File: src/rtl/sad_wta_select.sv
// Winner-take-all disparity selector: running-minimum SAD search with a one-entry output register.
// Optional uniqueness check enabled by defining WTA_UNIQ_EN.
module sad_wta_select #(
    parameter int SAD_W      = 12,
    parameter int DISP_NUM   = 16,
    parameter int DISP_W     = $clog2(DISP_NUM),
    parameter int UNIQ_SHIFT = 3
) (
    input  logic              clk,
    input  logic              rst_n,
    input  logic [SAD_W-1:0]  sad_in,
    input  logic              sad_valid,
    output logic              sad_ready,
    output logic [DISP_W-1:0] disp_out,
    output logic [SAD_W-1:0]  min_sad_out,
    output logic              disp_ok,
    output logic              out_valid,
    input  logic              out_ready
);

    localparam logic [DISP_W-1:0] D_LAST  = DISP_W'(DISP_NUM - 1);
    localparam logic [SAD_W-1:0]  SAD_MAX = '1;

    logic [DISP_W-1:0] d_cnt;
    logic [DISP_W-1:0] best_d;
    logic [DISP_W-1:0] nxt_d;
    logic [SAD_W-1:0]  best_sad;
    logic [SAD_W-1:0]  nxt_best;
    logic              accept;
    logic              first;
    logic              last;
    logic              better;
    logic              fin_ok;

    // Conservative stall: hold input whenever the output slot cannot drain.
    assign sad_ready = !(out_valid && !out_ready);
    assign accept    = sad_valid && sad_ready;
    assign first     = (d_cnt == '0);
    assign last      = (d_cnt == D_LAST);
    assign better    = (sad_in < best_sad);

    always_comb begin
        nxt_best = best_sad;
        nxt_d    = best_d;
        if (first) begin
            nxt_best = sad_in;
            nxt_d    = '0;
        end else if (better) begin
            nxt_best = sad_in;
            nxt_d    = d_cnt;
        end
    end

`ifdef WTA_UNIQ_EN
    logic [SAD_W-1:0] second_sad;
    logic [SAD_W-1:0] nxt_second;
    logic [SAD_W-1:0] margin;

    always_comb begin
        nxt_second = second_sad;
        if (first) begin
            nxt_second = SAD_MAX;
        end else if (better) begin
            nxt_second = best_sad;
        end else if (sad_in < second_sad) begin
            nxt_second = sad_in;
        end
    end

    always_ff @(posedge clk or negedge rst_n) begin
        if (!rst_n) begin
            second_sad <= SAD_MAX;
        end else if (accept) begin
            second_sad <= nxt_second;
        end
    end

    // second >= best always holds, so the subtraction never wraps.
    assign margin = nxt_best >> UNIQ_SHIFT;
    assign fin_ok = (nxt_second == SAD_MAX) ||
                    ((nxt_second - nxt_best) > margin);
`else
    assign fin_ok = 1'b1;
`endif

    always_ff @(posedge clk or negedge rst_n) begin
        if (!rst_n) begin
            d_cnt    <= '0;
            best_sad <= '0;
            best_d   <= '0;
        end else if (accept) begin
            d_cnt    <= last ? '0 : d_cnt + 1'b1;
            best_sad <= nxt_best;
            best_d   <= nxt_d;
        end
    end

    always_ff @(posedge clk or negedge rst_n) begin
        if (!rst_n) begin
            disp_out    <= '0;
            min_sad_out <= '0;
            disp_ok     <= 1'b0;
            out_valid   <= 1'b0;
        end else if (accept && last) begin
            disp_out    <= nxt_d;
            min_sad_out <= nxt_best;
            disp_ok     <= fin_ok;
            out_valid   <= 1'b1;
        end else if (out_valid && out_ready) begin
            out_valid   <= 1'b0;
        end
    end

endmodule
File: config.mk
export PLATFORM = ihp-sg13g2
export DESIGN_NAME = sad_wta_select
export DESIGN_NICKNAME = d
export VERILOG_FILES = /design/src/rtl/sad_wta_select.sv
export SDC_FILE = /design/constraint.sdc
export NUM_CORES = 1
export LEC_CHECK = 0
export BUFFER_PORTS_ARGS = -buffer_cell sg13g2_buf_2
export CAP_MARGIN = 20
export CORE_MARGIN = 20
export CORE_UTILIZATION = 45
export CTS_BUF_LIST = sg13g2_buf_4 sg13g2_buf_8 sg13g2_buf_16
export CTS_CLUSTER_DIAMETER = 150
export DETAILED_ROUTE_END_ITERATION = 8
export GPL_TIMING_DRIVEN = 0
export PLACE_DENSITY = 0.76
export SKIP_LAST_GASP = 1
export SYNTH_ARGS = -nofsm -noshare
export SYNTH_HDL_FRONTEND = slang
export SYNTH_SLANG_ARGS = --single-unit
File: constraint.sdc
create_clock -name clk -period 2.5 [get_ports clk]
set_clock_uncertainty 0.2 [all_clocks]
set_input_delay 0.25 -clock clk [delete_from_list [all_inputs] [get_ports clk]]
set_output_delay 0.25 -clock clk [all_outputs]
set_load 0.01 [all_outputs]
==> run metrics, run 1 <==
Primary FF master, synth=dfrbpq_1; Synth Instances=270; Iteration-0 DRC Markers=265; Reg2Reg Setup Slack=690 ps; post-cts resize count=0; RSZ-0062 raised after global routing=no; first-pass GRT wire length=roughly 16000 µm; post-layout min period=1810 ps; layout net count=358; cts bufs inserted=9; VDD IR-drop max=between 3 and 4 mV; DIE WIDTH=137 µm; Overall Global Routing Usage=between 7 and 8%; PD cells=527 nW/µm²; HPWL Detailed=7840 µm; Yosys warning total=1; MaxCap Viol Count=0; grt Metal2 use=19.0%; global placement routability congestion=approximately 0.47; total power=2.55 mW; Synth cell types=24; CP endpoint kind=flop; WP data arrival=1710 ps; hold_buf cts=0; mapped cell area=between 4000 and 5000 µm²; commonest non-fill, non-tap cell in the layout=buf_2; Mapped Nets=between 200 and 300; post-route DRC violation count=0; IO Port Bufs=34; Worst Setup SP=out_valid$_DFFE_PN0P_; io pins=35; Die Area=18600 µm²; vias after detailed routing=approximately 2400; CTS tree=built; Filler Cell Count=505; endpoints failing setup=0; critical setup path kind=reg -> reg; Setup Fix Bufs, Post-CTS=0; busiest metal layer after global routing=Metal2; initial antenna violation count=0; Vias/cell=6.94; r2r endpoint=min_sad_out[0]$_DFFE_PN0P_; 1st-pass router iterations=4; row count=24; worst r2r src=out_valid$_DFFE_PN0P_; gr ovfl total=0; Metal3 GRT Util=13.2%; layout cell share with drive strength beyond 1=18.7%; worst skew pair latency=roughly 230 ps; root buf cell=buf_4; period utilisation layout=between 70% and 80%; max-slew violation count=0; Slew @ Worst Pin=259 ps; grt Metal4 use=0.308%; r2r worst-path depth=9; vias in the first global route=2409; sequential share of the synthesized area=44.4%; worst setup path end=min_sad_out[0]$_DFFE_PN0P_; Yosys reg bits=38; Core Region=between 8000 and 9000 µm²; worst-path maximum fanout=8; Final Hold Violating Endpoints=0; Post-Syn Area per Cell=15.5 µm²; Chip Height=137 µm; final WL=approximately 10000 µm; pin count of the biggest net entering global routing=9; Worst Hold Class=in -> reg; clock transition at the registers of the reported paths=40 ps; final cell count without fillers=342; tap cells=0; WL/cell=30.1 µm; most frequent cells in the layout=48 x buf_2, 44 x nand4_1, 38 x dfrbpq_1, 37 x buf_1, 24 x nand3_1; fmax=0.554 GHz; number of antenna diodes=0; clock buffer depth=2; outcome=completed; setup TNS=0 ps; clk sinks=38; max-fanout violation count=0; Startpoint Class=flop; area grow syn2layout=15.4%; Initial Utilization=48.1%; Required @ worst endpoint=approximately 2400 ps; htree depth=3; leak pwr=261 nW; Util after Layout=55.6%; Final ANT Viol Nets=0; DP Cell Count=331; Slew HR=89.7%
==> state kept, by name, summed over array words and instances (netlist names) <==
name         cells
best_d           4
best_sad        12
d_cnt            4
disp_ok          1
disp_out         4
min_sad_out     12
out_valid        1
==> kinds of logic after synthesis <==
group	Yosys count	synth area share (%)
AND/OR/NAND/NOR	156	37.8
flip-flops	38	44.4
buffers and inverters	37	6.88
AO/OA/AOI/OAI	32	8.38
XOR/XNOR	6	2.08
multiplexers	1	0.433
==> where the power goes <==
group | switching [mW] | internal [mW]
registers | 0.173 | 1.22
logic | 0.451 | 0.422
clock network | 0.145 | 0.134
==> worst max-delay path, stage by stage, from the launching register on <==
cell and delay, ps:
dfrbpq_1 180, nand2b_1 90, nand4_1 210, nor2_1 110, buf_2 110, buf_1 190, buf_2 150, buf_1 220
nand3b_1 150, nand4_1 70
==> cells in the mapped netlist, types with 5 or more instances <==
| library cell | count | share of area (%) |
|---|---|---|
| nand2_1 | 17 | 2.9 |
| o21ai_1 | 8 | 1.7 |
| nor4_2 | 5 | 2.6 |
| inv_1 | 12 | 1.6 |
| buf_2 | 14 | 3.0 |
| a22oi_1 | 19 | 4.9 |
| nor2b_1 | 8 | 1.7 |
| nand4_1 | 44 | 11 |
| nand3_1 | 24 | 5.2 |
| nand3b_1 | 20 | 6.1 |
| buf_1 | 10 | 1.7 |
| dfrbpq_1 | 38 | 44 |
| a221oi_1 | 5 | 1.7 |
| nor2_1 | 19 | 3.3 |
| nand2b_1 | 8 | 1.7 |
==> cell type report <==
type	count	area, µm²	share of cell area (%)
Sequential cell	38	1860	38.5
Clock inverter	2	10.9	0.225
Clock buffer	9	131	2.70
Timing Repair Buffer	61	504	10.4
Buffer	25	223	4.61
Multi-Input combinational cell	195	2040	42.2
Inverter	12	65.3	1.35
==> how the worst min path moves through the flow <==
stage	startpoint	end	slack [ps]	depth (start not counted)
CTS	sad_in[11]	best_sad[11]$_DFFE_PN0P_	30	3
detailed placement	min_sad_out[11]$_DFFE_PN0P_	min_sad_out[11]$_DFFE_PN0P_	80	2
finish	sad_in[11]	min_sad_out[11]$_DFFE_PN0P_	40	3
global placement	min_sad_out[11]$_DFFE_PN0P_	min_sad_out[11]$_DFFE_PN0P_	70	2
global route	sad_in[11]	min_sad_out[11]$_DFFE_PN0P_	20	3
floorplan	d_cnt[3]$_DFFE_PN0P_	d_cnt[3]$_DFFE_PN0P_	80	1
==> per-layer routing <==
metal   wire length (µm)  vias to the layer above
Metal5                73                        -
Metal2              4790                     1060
Metal4               727                       12
Metal3              4700                      131
Metal1                 -                     1171
==> per-stage QoR <==
stage | cell area, µm² | hold slack (ps) | worst slack, ps
global route | 4840 | 23.9 | 538
CTS | 4840 | 32.6 | 717
detailed placement | 4700 | 75.1 | 572
finish | 4840 | 39.1 | 694
floorplan | 4190 | 78.7 | 1090
global placement | 4500 | 71.0 | 862
Note: power is estimated with default switching activity, not from simulation.
==> run 2, diff against run 1 <==
--- a/config.mk
+++ b/config.mk
@@ -5,6 +5,7 @@
 export SDC_FILE = /design/constraint.sdc
 export NUM_CORES = 1
 export LEC_CHECK = 0
+export ABC_AREA = 1
 export BUFFER_PORTS_ARGS = -buffer_cell sg13g2_buf_2
 export CAP_MARGIN = 20
 export CORE_MARGIN = 20
@@ -13,7 +14,7 @@
 export CTS_CLUSTER_DIAMETER = 150
 export DETAILED_ROUTE_END_ITERATION = 8
 export GPL_TIMING_DRIVEN = 0
-export PLACE_DENSITY = 0.76
+export PLACE_DENSITY = 0.77
 export SKIP_LAST_GASP = 1
 export SYNTH_ARGS = -nofsm -noshare
 export SYNTH_HDL_FRONTEND = slang
==> constraint.sdc (replaced) <==
create_clock -name clk -period 1.83 [get_ports clk]
set_clock_uncertainty 0.2 [all_clocks]
set_input_delay 0.183 -clock clk [delete_from_list [all_inputs] [get_ports clk]]
set_output_delay 0.183 -clock clk [all_outputs]
set_load 0.01 [all_outputs]
==> run 2 against run 1 <==
Critical path depth increased by 10. Worst setup slack lost 550 ps. Maximum frequency increased by 7.0%. Sequential power increased by 28%. Critical endpoint is now best_d[1]$_DFFE_PN0P_. Synthesized cell count shrank 5.9%.
==> run metrics, run 2 <==
IO Port Bufs=34 (unchanged); leak pwr=235 nW (was 261 nW); Startpoint Class=flop (unchanged); Yosys reg bits=38 (unchanged); Chip Height=131 µm (was 137 µm); clk sinks=38 (unchanged); max-slew violation count=0 (unchanged); most frequent cells in the layout=70 x nand2_1, 42 x buf_2, 39 x nand3_1, 38 x dfrbpq_1, 30 x inv_1 (was 48 x buf_2, 44 x nand4_1, 38 x dfrbpq_1, 37 x buf_1, 24 x nand3_1); initial antenna violation count=0 (unchanged); Critical Path Most Common Cell=nand2_2; Worst Setup SP=best_sad[0]$_DFFE_PN0P_ (was out_valid$_DFFE_PN0P_); io pins=35 (unchanged); count leader, synth=nand2_1 (was nand4_1); area of the multi-input gates=1560 µm² (was 2040 µm²); layout cell share with drive strength beyond 1=26.9% (was 18.7%); Filler Cell Count=463 (was 505); register area=1860 µm² (unchanged); VDD IR-drop max=4.94 mV (was 3.74 mV); Hold WS=23.8 ps (was 39.1 ps); RSZ-0062 raised after global routing=no (unchanged); post-synth top area cell=dfrbpq_1 (unchanged); Final Cell Area=4360 µm² (was 4840 µm²); commonest non-fill, non-tap cell in the layout=nand2_1 (was buf_2); PD cells=737 nW/µm² (was 527 nW/µm²); worst skew pair latency=230 ps (about the same); Post-DP Area=4130 µm² (was 4700 µm²); CP endpoint kind=flop (unchanged); HPWL Detailed=5630 µm (was 7840 µm); sequential share of the synthesized area=50.3% (was 44.4%); pin count of the biggest net entering global routing=9 (unchanged); final WL=7340 µm (was 10300 µm); Required @ worst endpoint=1740 ps (was 2400 ps); Slowest cell on crit path=dfrbpq_1 (was buf_1); Worst Hold Class=in -> reg (unchanged); clock buffer depth=2 (unchanged); layout net count=340 (was 358); biggest regs=best_sad: 12 flops, min_sad_out: 12 flops (unchanged); DIE WIDTH=131 µm (was 137 µm); first-pass GRT wire length=11500 µm (was 16000 µm); Core Region=7850 µm² (was 8710 µm²); 1st-pass router iterations=4 (unchanged); Slew @ Worst Pin=240 ps (was 259 ps); htree depth=3 (unchanged); final worst slack=143 ps (was 694 ps); max-fanout violation count=0 (unchanged); Mapped Nets=270 (was 286); Initial Utilization=47.1% (was 48.1%); mapped cell area=3700 µm² (was 4190 µm²); clock transition at the registers of the reported paths=40 ps (about the same); DP Cell Count=305 (was 331); peak per-stage delay on the critical path=200 ps (was 220 ps); vias after detailed routing=1766 (was 2374); Primary FF master, synth=dfrbpq_1 (unchanged); Setup WS pre-CTS=-163 ps (was 572 ps); worst r2r src=best_sad[0]$_DFFE_PN0P_ (was out_valid$_DFFE_PN0P_); top cell type's share of synthesized area=50.3% (was 44.4%); critical setup path kind=reg -> reg (unchanged); synth top area cells=dfrbpq_1 50%, nand2_1 14%, nand3_1 9.6%, nand2_2 6.8%, inv_1 4.1% (was dfrbpq_1 44%, nand4_1 11%, nand3b_1 6.1%, nand3_1 5.2%, a22oi_1 4.9%); Vias/cell=5.45 (was 6.94); period utilisation layout=92.2% (was 72.2%); cts bufs inserted=9 (unchanged); Overall Global Routing Usage=6.13% (was 7.94%); WP data arrival=1600 ps (was 1710 ps); outcome=completed (unchanged); Slew HR=90.4% (was 89.7%); Post-Syn Area per Cell=14.6 µm² (was 15.5 µm²); worst setup path end=best_d[1]$_DFFE_PN0P_ (was min_sad_out[0]$_DFFE_PN0P_); vias in the first global route=1847 (was 2409); area grow syn2layout=18.0% (was 15.4%); critical path cell sequence=inv_1 > nor2_1 > a21oi_2 > nand2_2 > nand2_2 > nand2_2 > nand2_2 > nand2_2 > nand2_2 > nand2_2 > nand2_2 > nand2_2 > nand2_2 > nand2_2 > buf_8 > buf_4 > nand2_2 > nand3_1 > nand2_1 (was nand2b_1 > nand4_1 > nor2_1 > buf_2 > buf_1 > buf_2 > buf_1 > nand3b_1 > nand4_1); Final Hold Violating Endpoints=0 (unchanged); tap cells=0 (unchanged); root buf cell=buf_4 (unchanged); Synth Instances=254 (was 270); Die Area=17100 µm² (was 18600 µm²); row count=23 (was 24); fmax=0.593 GHz (was 0.554 GHz); WL/cell=22.6 µm (was 30.1 µm); top post-synthesis cells by count=70 x nand2_1, 39 x nand3_1, 38 x dfrbpq_1 (was 44 x nand4_1, 38 x dfrbpq_1, 24 x nand3_1); Util after Layout=55.6% (about the same); r2r endpoint=best_d[1]$_DFFE_PN0P_ (was min_sad_out[0]$_DFFE_PN0P_); Yosys warning total=1 (unchanged); Synth cell types=26 (was 24); global placement routability congestion=0.506 (was 0.475); Iteration-0 DRC Markers=70 (was 265); Reg2Reg Setup Slack=140 ps (was 690 ps); post-layout min period=1690 ps (was 1810 ps); CTS tree=built (unchanged); r2r worst-path depth=19 (was 9); post-route DRC violation count=0 (unchanged); gr ovfl total=0 (unchanged); final cell count without fillers=324 (was 342); Final ANT Viol Nets=0 (unchanged); number of antenna diodes=0 (unchanged); endpoints failing setup=0 (unchanged); worst-path maximum fanout=8 (unchanged); MaxCap Viol Count=0 (unchanged)
[run 2: changes by cell type after synthesis, moves of 16 or more]
cell | previous run | this run
nand2_1 | 17 | 70
a22oi_1 | 19 | 2
nand2_2 | 0 | 23
inv_1 | 12 | 28
nand3b_1 | 20 | 0
nand4_1 | 44 | 0
[run 2: kinds of logic (layout without fill, tap and decap cells)]
| group | count (synthesis) | after routing | synth area share [%] |
|---|---|---|---|
| flip-flops | 38 | 38 | 50.3 |
| multiplexers | 1 | 1 | 0.491 |
| AO/OA/AOI/OAI | 14 | 14 | 3.78 |
| buffers and inverters | 40 | 110 | 7.46 |
| AND/OR/NAND/NOR | 157 | 157 | 36.4 |
| XOR/XNOR | 4 | 4 | 1.57 |
[run 2: critical path, delay by kind of cell (launching register included)]
family / cells / cell delay, ps
simple gates: 15 / 810
flops: 1 / 200
buf+inv: 3 / 280
compound gates: 1 / 80
[run 2: layout make-up]
cell class | count | area share (%)
Inverter | 33 | 4.49
Clock inverter | 2 | 0.249
Timing Repair Buffer | 59 | 12.0
Clock buffer | 9 | 2.99
Buffer | 7 | 1.83
Multi-Input combinational cell | 176 | 35.8
Sequential cell | 38 | 42.7
[run 2: how the worst min path moves through the flow]
stage | startpoint | end | slack (ps) | cells past startpoint
floorplan | best_d[3]$_DFFE_PN0P_ | best_d[3]$_DFFE_PN0P_ | 70 | 2
global placement | disp_ok$_DFFE_PN0P_ | disp_ok$_DFFE_PN0P_ | 80 | 1
detailed placement | disp_ok$_DFFE_PN0P_ | disp_ok$_DFFE_PN0P_ | 80 | 1
CTS | sad_in[2] | best_sad[2]$_DFFE_PN0P_ | 20 | 5
global route | sad_in[2] | min_sad_out[2]$_DFFE_PN0P_ | 30 | 5
finish | sad_in[11] | best_sad[11]$_DFFE_PN0P_ | 20 | 5
[run 2: power breakdown]
group	internal, mW	total [mW]	switching [mW]
Clock	0.183	0.378	0.195
Combinational	0.458	1.04	0.584
Sequential	1.65	1.79	0.149
Total	2.29	3.21	0.927
[run 2: per-stage QoR]
step	TNS [ps]	power (mW)
3_5_place_dp	-1790	2.82
3_3_place_gp	0	2.75
6_report	0	3.21
4_1_cts	0	3.21
2_1_floorplan	0	2.46
5_1_grt	0	3.41
[run 2: layer usage]
metal	up-vias	GRT usage, %	routed length [µm]
Metal1	969	-	-
Metal2	770	15.3	3960
Metal3	27	9.85	3220
Metal4	0	0	151
Metal5	-	0	0
[run 2: repair_timing]
action,CTS,global route
hold buffers,2,0
setup endpoints to repair,18,19
resized for setup,2,5
endpoints found under the hold margin,2,0
pin swaps,0,1
setup buffers,0,6
==> run 3, diff against run 2 <==
--- a/config.mk
+++ b/config.mk
@@ -15,6 +15,7 @@
 export DETAILED_ROUTE_END_ITERATION = 8
 export GPL_TIMING_DRIVEN = 0
 export PLACE_DENSITY = 0.77
+export RECOVER_POWER = 25
 export SKIP_LAST_GASP = 1
 export SYNTH_ARGS = -nofsm -noshare
 export SYNTH_HDL_FRONTEND = slang
==> run 3 against run 2 <==
Wire length is essentially flat. First-iteration DRC count is the same. Combinational power is essentially flat. Design area is essentially flat. Final cell count is the same. Clock power is essentially flat. Register-to-register slack is essentially flat. Highest routed layer unchanged. Core utilization is essentially flat. Critical path depth is the same. Critical endpoint unchanged. Clock-buffer cell count is the same. Hold slack is essentially flat.
==> run metrics, run 3 (synthesized netlist as in run 2, its figures left out) <==
Worst Hold Class=in -> reg (unchanged); CP endpoint kind=flop (unchanged); RSZ-0062 raised after global routing=no (unchanged); io pins=35 (unchanged); Startpoint Class=flop (unchanged); tap cells=0 (unchanged); Required @ worst endpoint=1740 ps (about the same); Die Area=17100 µm² (unchanged); max-slew violation count=0 (unchanged); post-route DRC violation count=0 (unchanged); Final Cell Area=4360 µm² (about the same); Final ANT Viol Nets=0 (unchanged); Critical Path Most Common Cell=nand2_2 (unchanged); global placement routability congestion=0.506 (unchanged); CP delay by family, top=simple AND/OR/NAND/NOR gates (unchanged); row count=23 (unchanged); area of the multi-input gates=1560 µm² (unchanged); Internal Power=2.28 mW (was 2.29 mW); DIE WIDTH=131 µm (unchanged); register area=1860 µm² (unchanged); final cell count without fillers=324 (unchanged); peak per-stage delay on the critical path=200 ps (about the same); clock buffer depth=2 (unchanged); HPWL Detailed=5630 µm (unchanged); Chip Height=131 µm (unchanged); Slowest cell on crit path=dfrbpq_1 (unchanged); critical path cell sequence=inv_1 > nor2_1 > a21oi_2 > nand2_2 > nand2_2 > nand2_2 > nand2_2 > nand2_2 > nand2_2 > nand2_2 > nand2_2 > nand2_2 > nand2_2 > nand2_2 > buf_8 > buf_4 > nand2_2 > nand3_1 > nand2_1 (unchanged); VDD IR-drop max=4.94 mV (about the same); Overall Global Routing Usage=6.13% (unchanged); Sw Pwr=927 µW (about the same); vias after detailed routing=1766 (unchanged); IO Port Bufs=34 (unchanged); Clock Power Share=11.8% (about the same); CTS tree=built (unchanged); WL/cell=22.6 µm (about the same); post-layout min period=1690 ps (about the same); cts bufs inserted=9 (unchanged); 1st-pass router iterations=4 (unchanged); layout net count=340 (unchanged); final WL=7330 µm (was 7340 µm); clk sinks=38 (unchanged); Final Hold Violating Endpoints=0 (unchanged); Vias/cell=5.45 (unchanged); most frequent cells in the layout=70 x nand2_1, 41 x buf_2, 39 x nand3_1, 38 x dfrbpq_1, 30 x inv_1 (was 70 x nand2_1, 42 x buf_2, 39 x nand3_1, 38 x dfrbpq_1, 30 x inv_1); max-fanout violation count=0 (unchanged); endpoints failing setup=0 (unchanged); MaxCap Viol Count=0 (unchanged); Iteration-0 DRC Markers=70 (unchanged); area grow syn2layout=18.0% (about the same); worst-path maximum fanout=8 (unchanged); worst path buffer plus inverter count=3 (unchanged); Post-DP Area=4130 µm² (unchanged); Filler Cell Count=463 (unchanged); WP data arrival=1600 ps (about the same); root buf cell=buf_4 (unchanged); htree depth=3 (unchanged); Core Region=7850 µm² (unchanged); vias in the first global route=1847 (unchanged); layout cell share with drive strength beyond 1=26.5% (was 26.9%); DP Cell Count=305 (unchanged); power share of the sequential group=55.8% (about the same); initial antenna violation count=0 (unchanged); outcome=completed (unchanged); critical setup path kind=reg -> reg (unchanged); first-pass GRT wire length=11500 µm (unchanged); Initial Utilization=47.1% (unchanged); period utilisation layout=92.2% (about the same); PD cells=736 nW/µm² (was 737 nW/µm²); Hold WS=23.8 ps (about the same); Slew HR=90.4% (unchanged); leak pwr=235 nW (about the same); total power=3.21 mW (about the same); clock transition at the registers of the reported paths=40 ps (about the same); Slew @ Worst Pin=240 ps (unchanged); fmax=0.593 GHz (about the same); biggest regs=best_sad: 12 flops, min_sad_out: 12 flops (unchanged); pin count of the biggest net entering global routing=9 (unchanged); number of antenna diodes=0 (unchanged); commonest non-fill, non-tap cell in the layout=nand2_1 (unchanged); worst skew pair latency=230 ps (about the same); Sw Share=28.9% (was 28.8%); gr ovfl total=0 (unchanged); Comb power frac=32.4% (about the same)
-- run 3: changes by cell type in the layout (fill, tap and decap cells not counted) --
cell	delta
buf_2	-1
buf_1	+1
-- run 3: through the flow --
stage	worst slack, ps	util (%)	setup TNS, ps
after detailed placement	-163	52.6	-1790
after CTS	32.0	54.9	0
after floorplan	432	-	0
final	143	55.6	0
after global placement	146	51.1	0
after global routing	2.12	55.6	0
-- run 3: worst reg2reg max path, stage by stage (launching register included) --
cell and delay (ps):
dfrbpq_1 200, inv_1 50, nor2_1 80, a21oi_2 80
nand2_2 40, nand2_2 40, nand2_2 30, nand2_2 50
nand2_2 40, nand2_2 50, nand2_2 40, nand2_2 40
nand2_2 30, nand2_2 110, nand2_2 100, buf_8 100
buf_4 130, nand2_2 70, nand3_1 50, nand2_1 50
-- run 3: power groups by stage --
stage          clock, mW  sequential (mW)  combinational (mW)
4_1_cts            0.384             1.79                1.03
3_3_place_gp           0             1.80               0.954
3_5_place_dp           0             1.81                1.01
6_report           0.378             1.79                1.04
2_1_floorplan          0             1.81               0.651
5_1_grt            0.418             1.82                1.18
-- run 3: final cells by class --
type                            instances  share of cell area [%]
Sequential cell                        38                    42.7
Multi-Input combinational cell        176                    35.8
Timing Repair Buffer                   59                    12.0
Inverter                               33                    4.49
Clock buffer                            9                    3.00
Buffer                                  7                    1.83
Clock inverter                          2                   0.250
-- run 3: repair_timing --
item,in CTS,in global routing
gates resized for setup,2,5
endpoints found under the setup margin,18,19
hold buffers,2,0
pin swaps,0,1
endpoints found under the hold margin,2,0
setup buffers,0,6
-- run 3: path summary, 6_finish.rpt --
path	startpoint	to	slack, ps	cells after the start
worst max-delay path	best_sad[0]$_DFFE_PN0P_	best_d[1]$_DFFE_PN0P_	140	19
worst min-delay path	sad_in[11]	best_sad[11]$_DFFE_PN0P_	20	5
worst max register to register	best_sad[0]$_DFFE_PN0P_	best_d[1]$_DFFE_PN0P_	140	19
worst min register to register	disp_ok$_DFFE_PN0P_	disp_ok$_DFFE_PN0P_	90	1
max in group asynchronous	rst_n	best_sad[0]$_DFFE_PN0P_	910	4
min in group asynchronous	rst_n	d_cnt[3]$_DFFE_PN0P_	200	3
-- run 3: per-layer routing --
metal / up-vias / GRT usage [%] / routed length, µm
Metal4: 0 / 0 / 151
Metal5: - / 0 / 0
Metal2: 770 / 15.3 / 3960
Metal3: 27 / 9.85 / 3220
Metal1: 969 / - / -
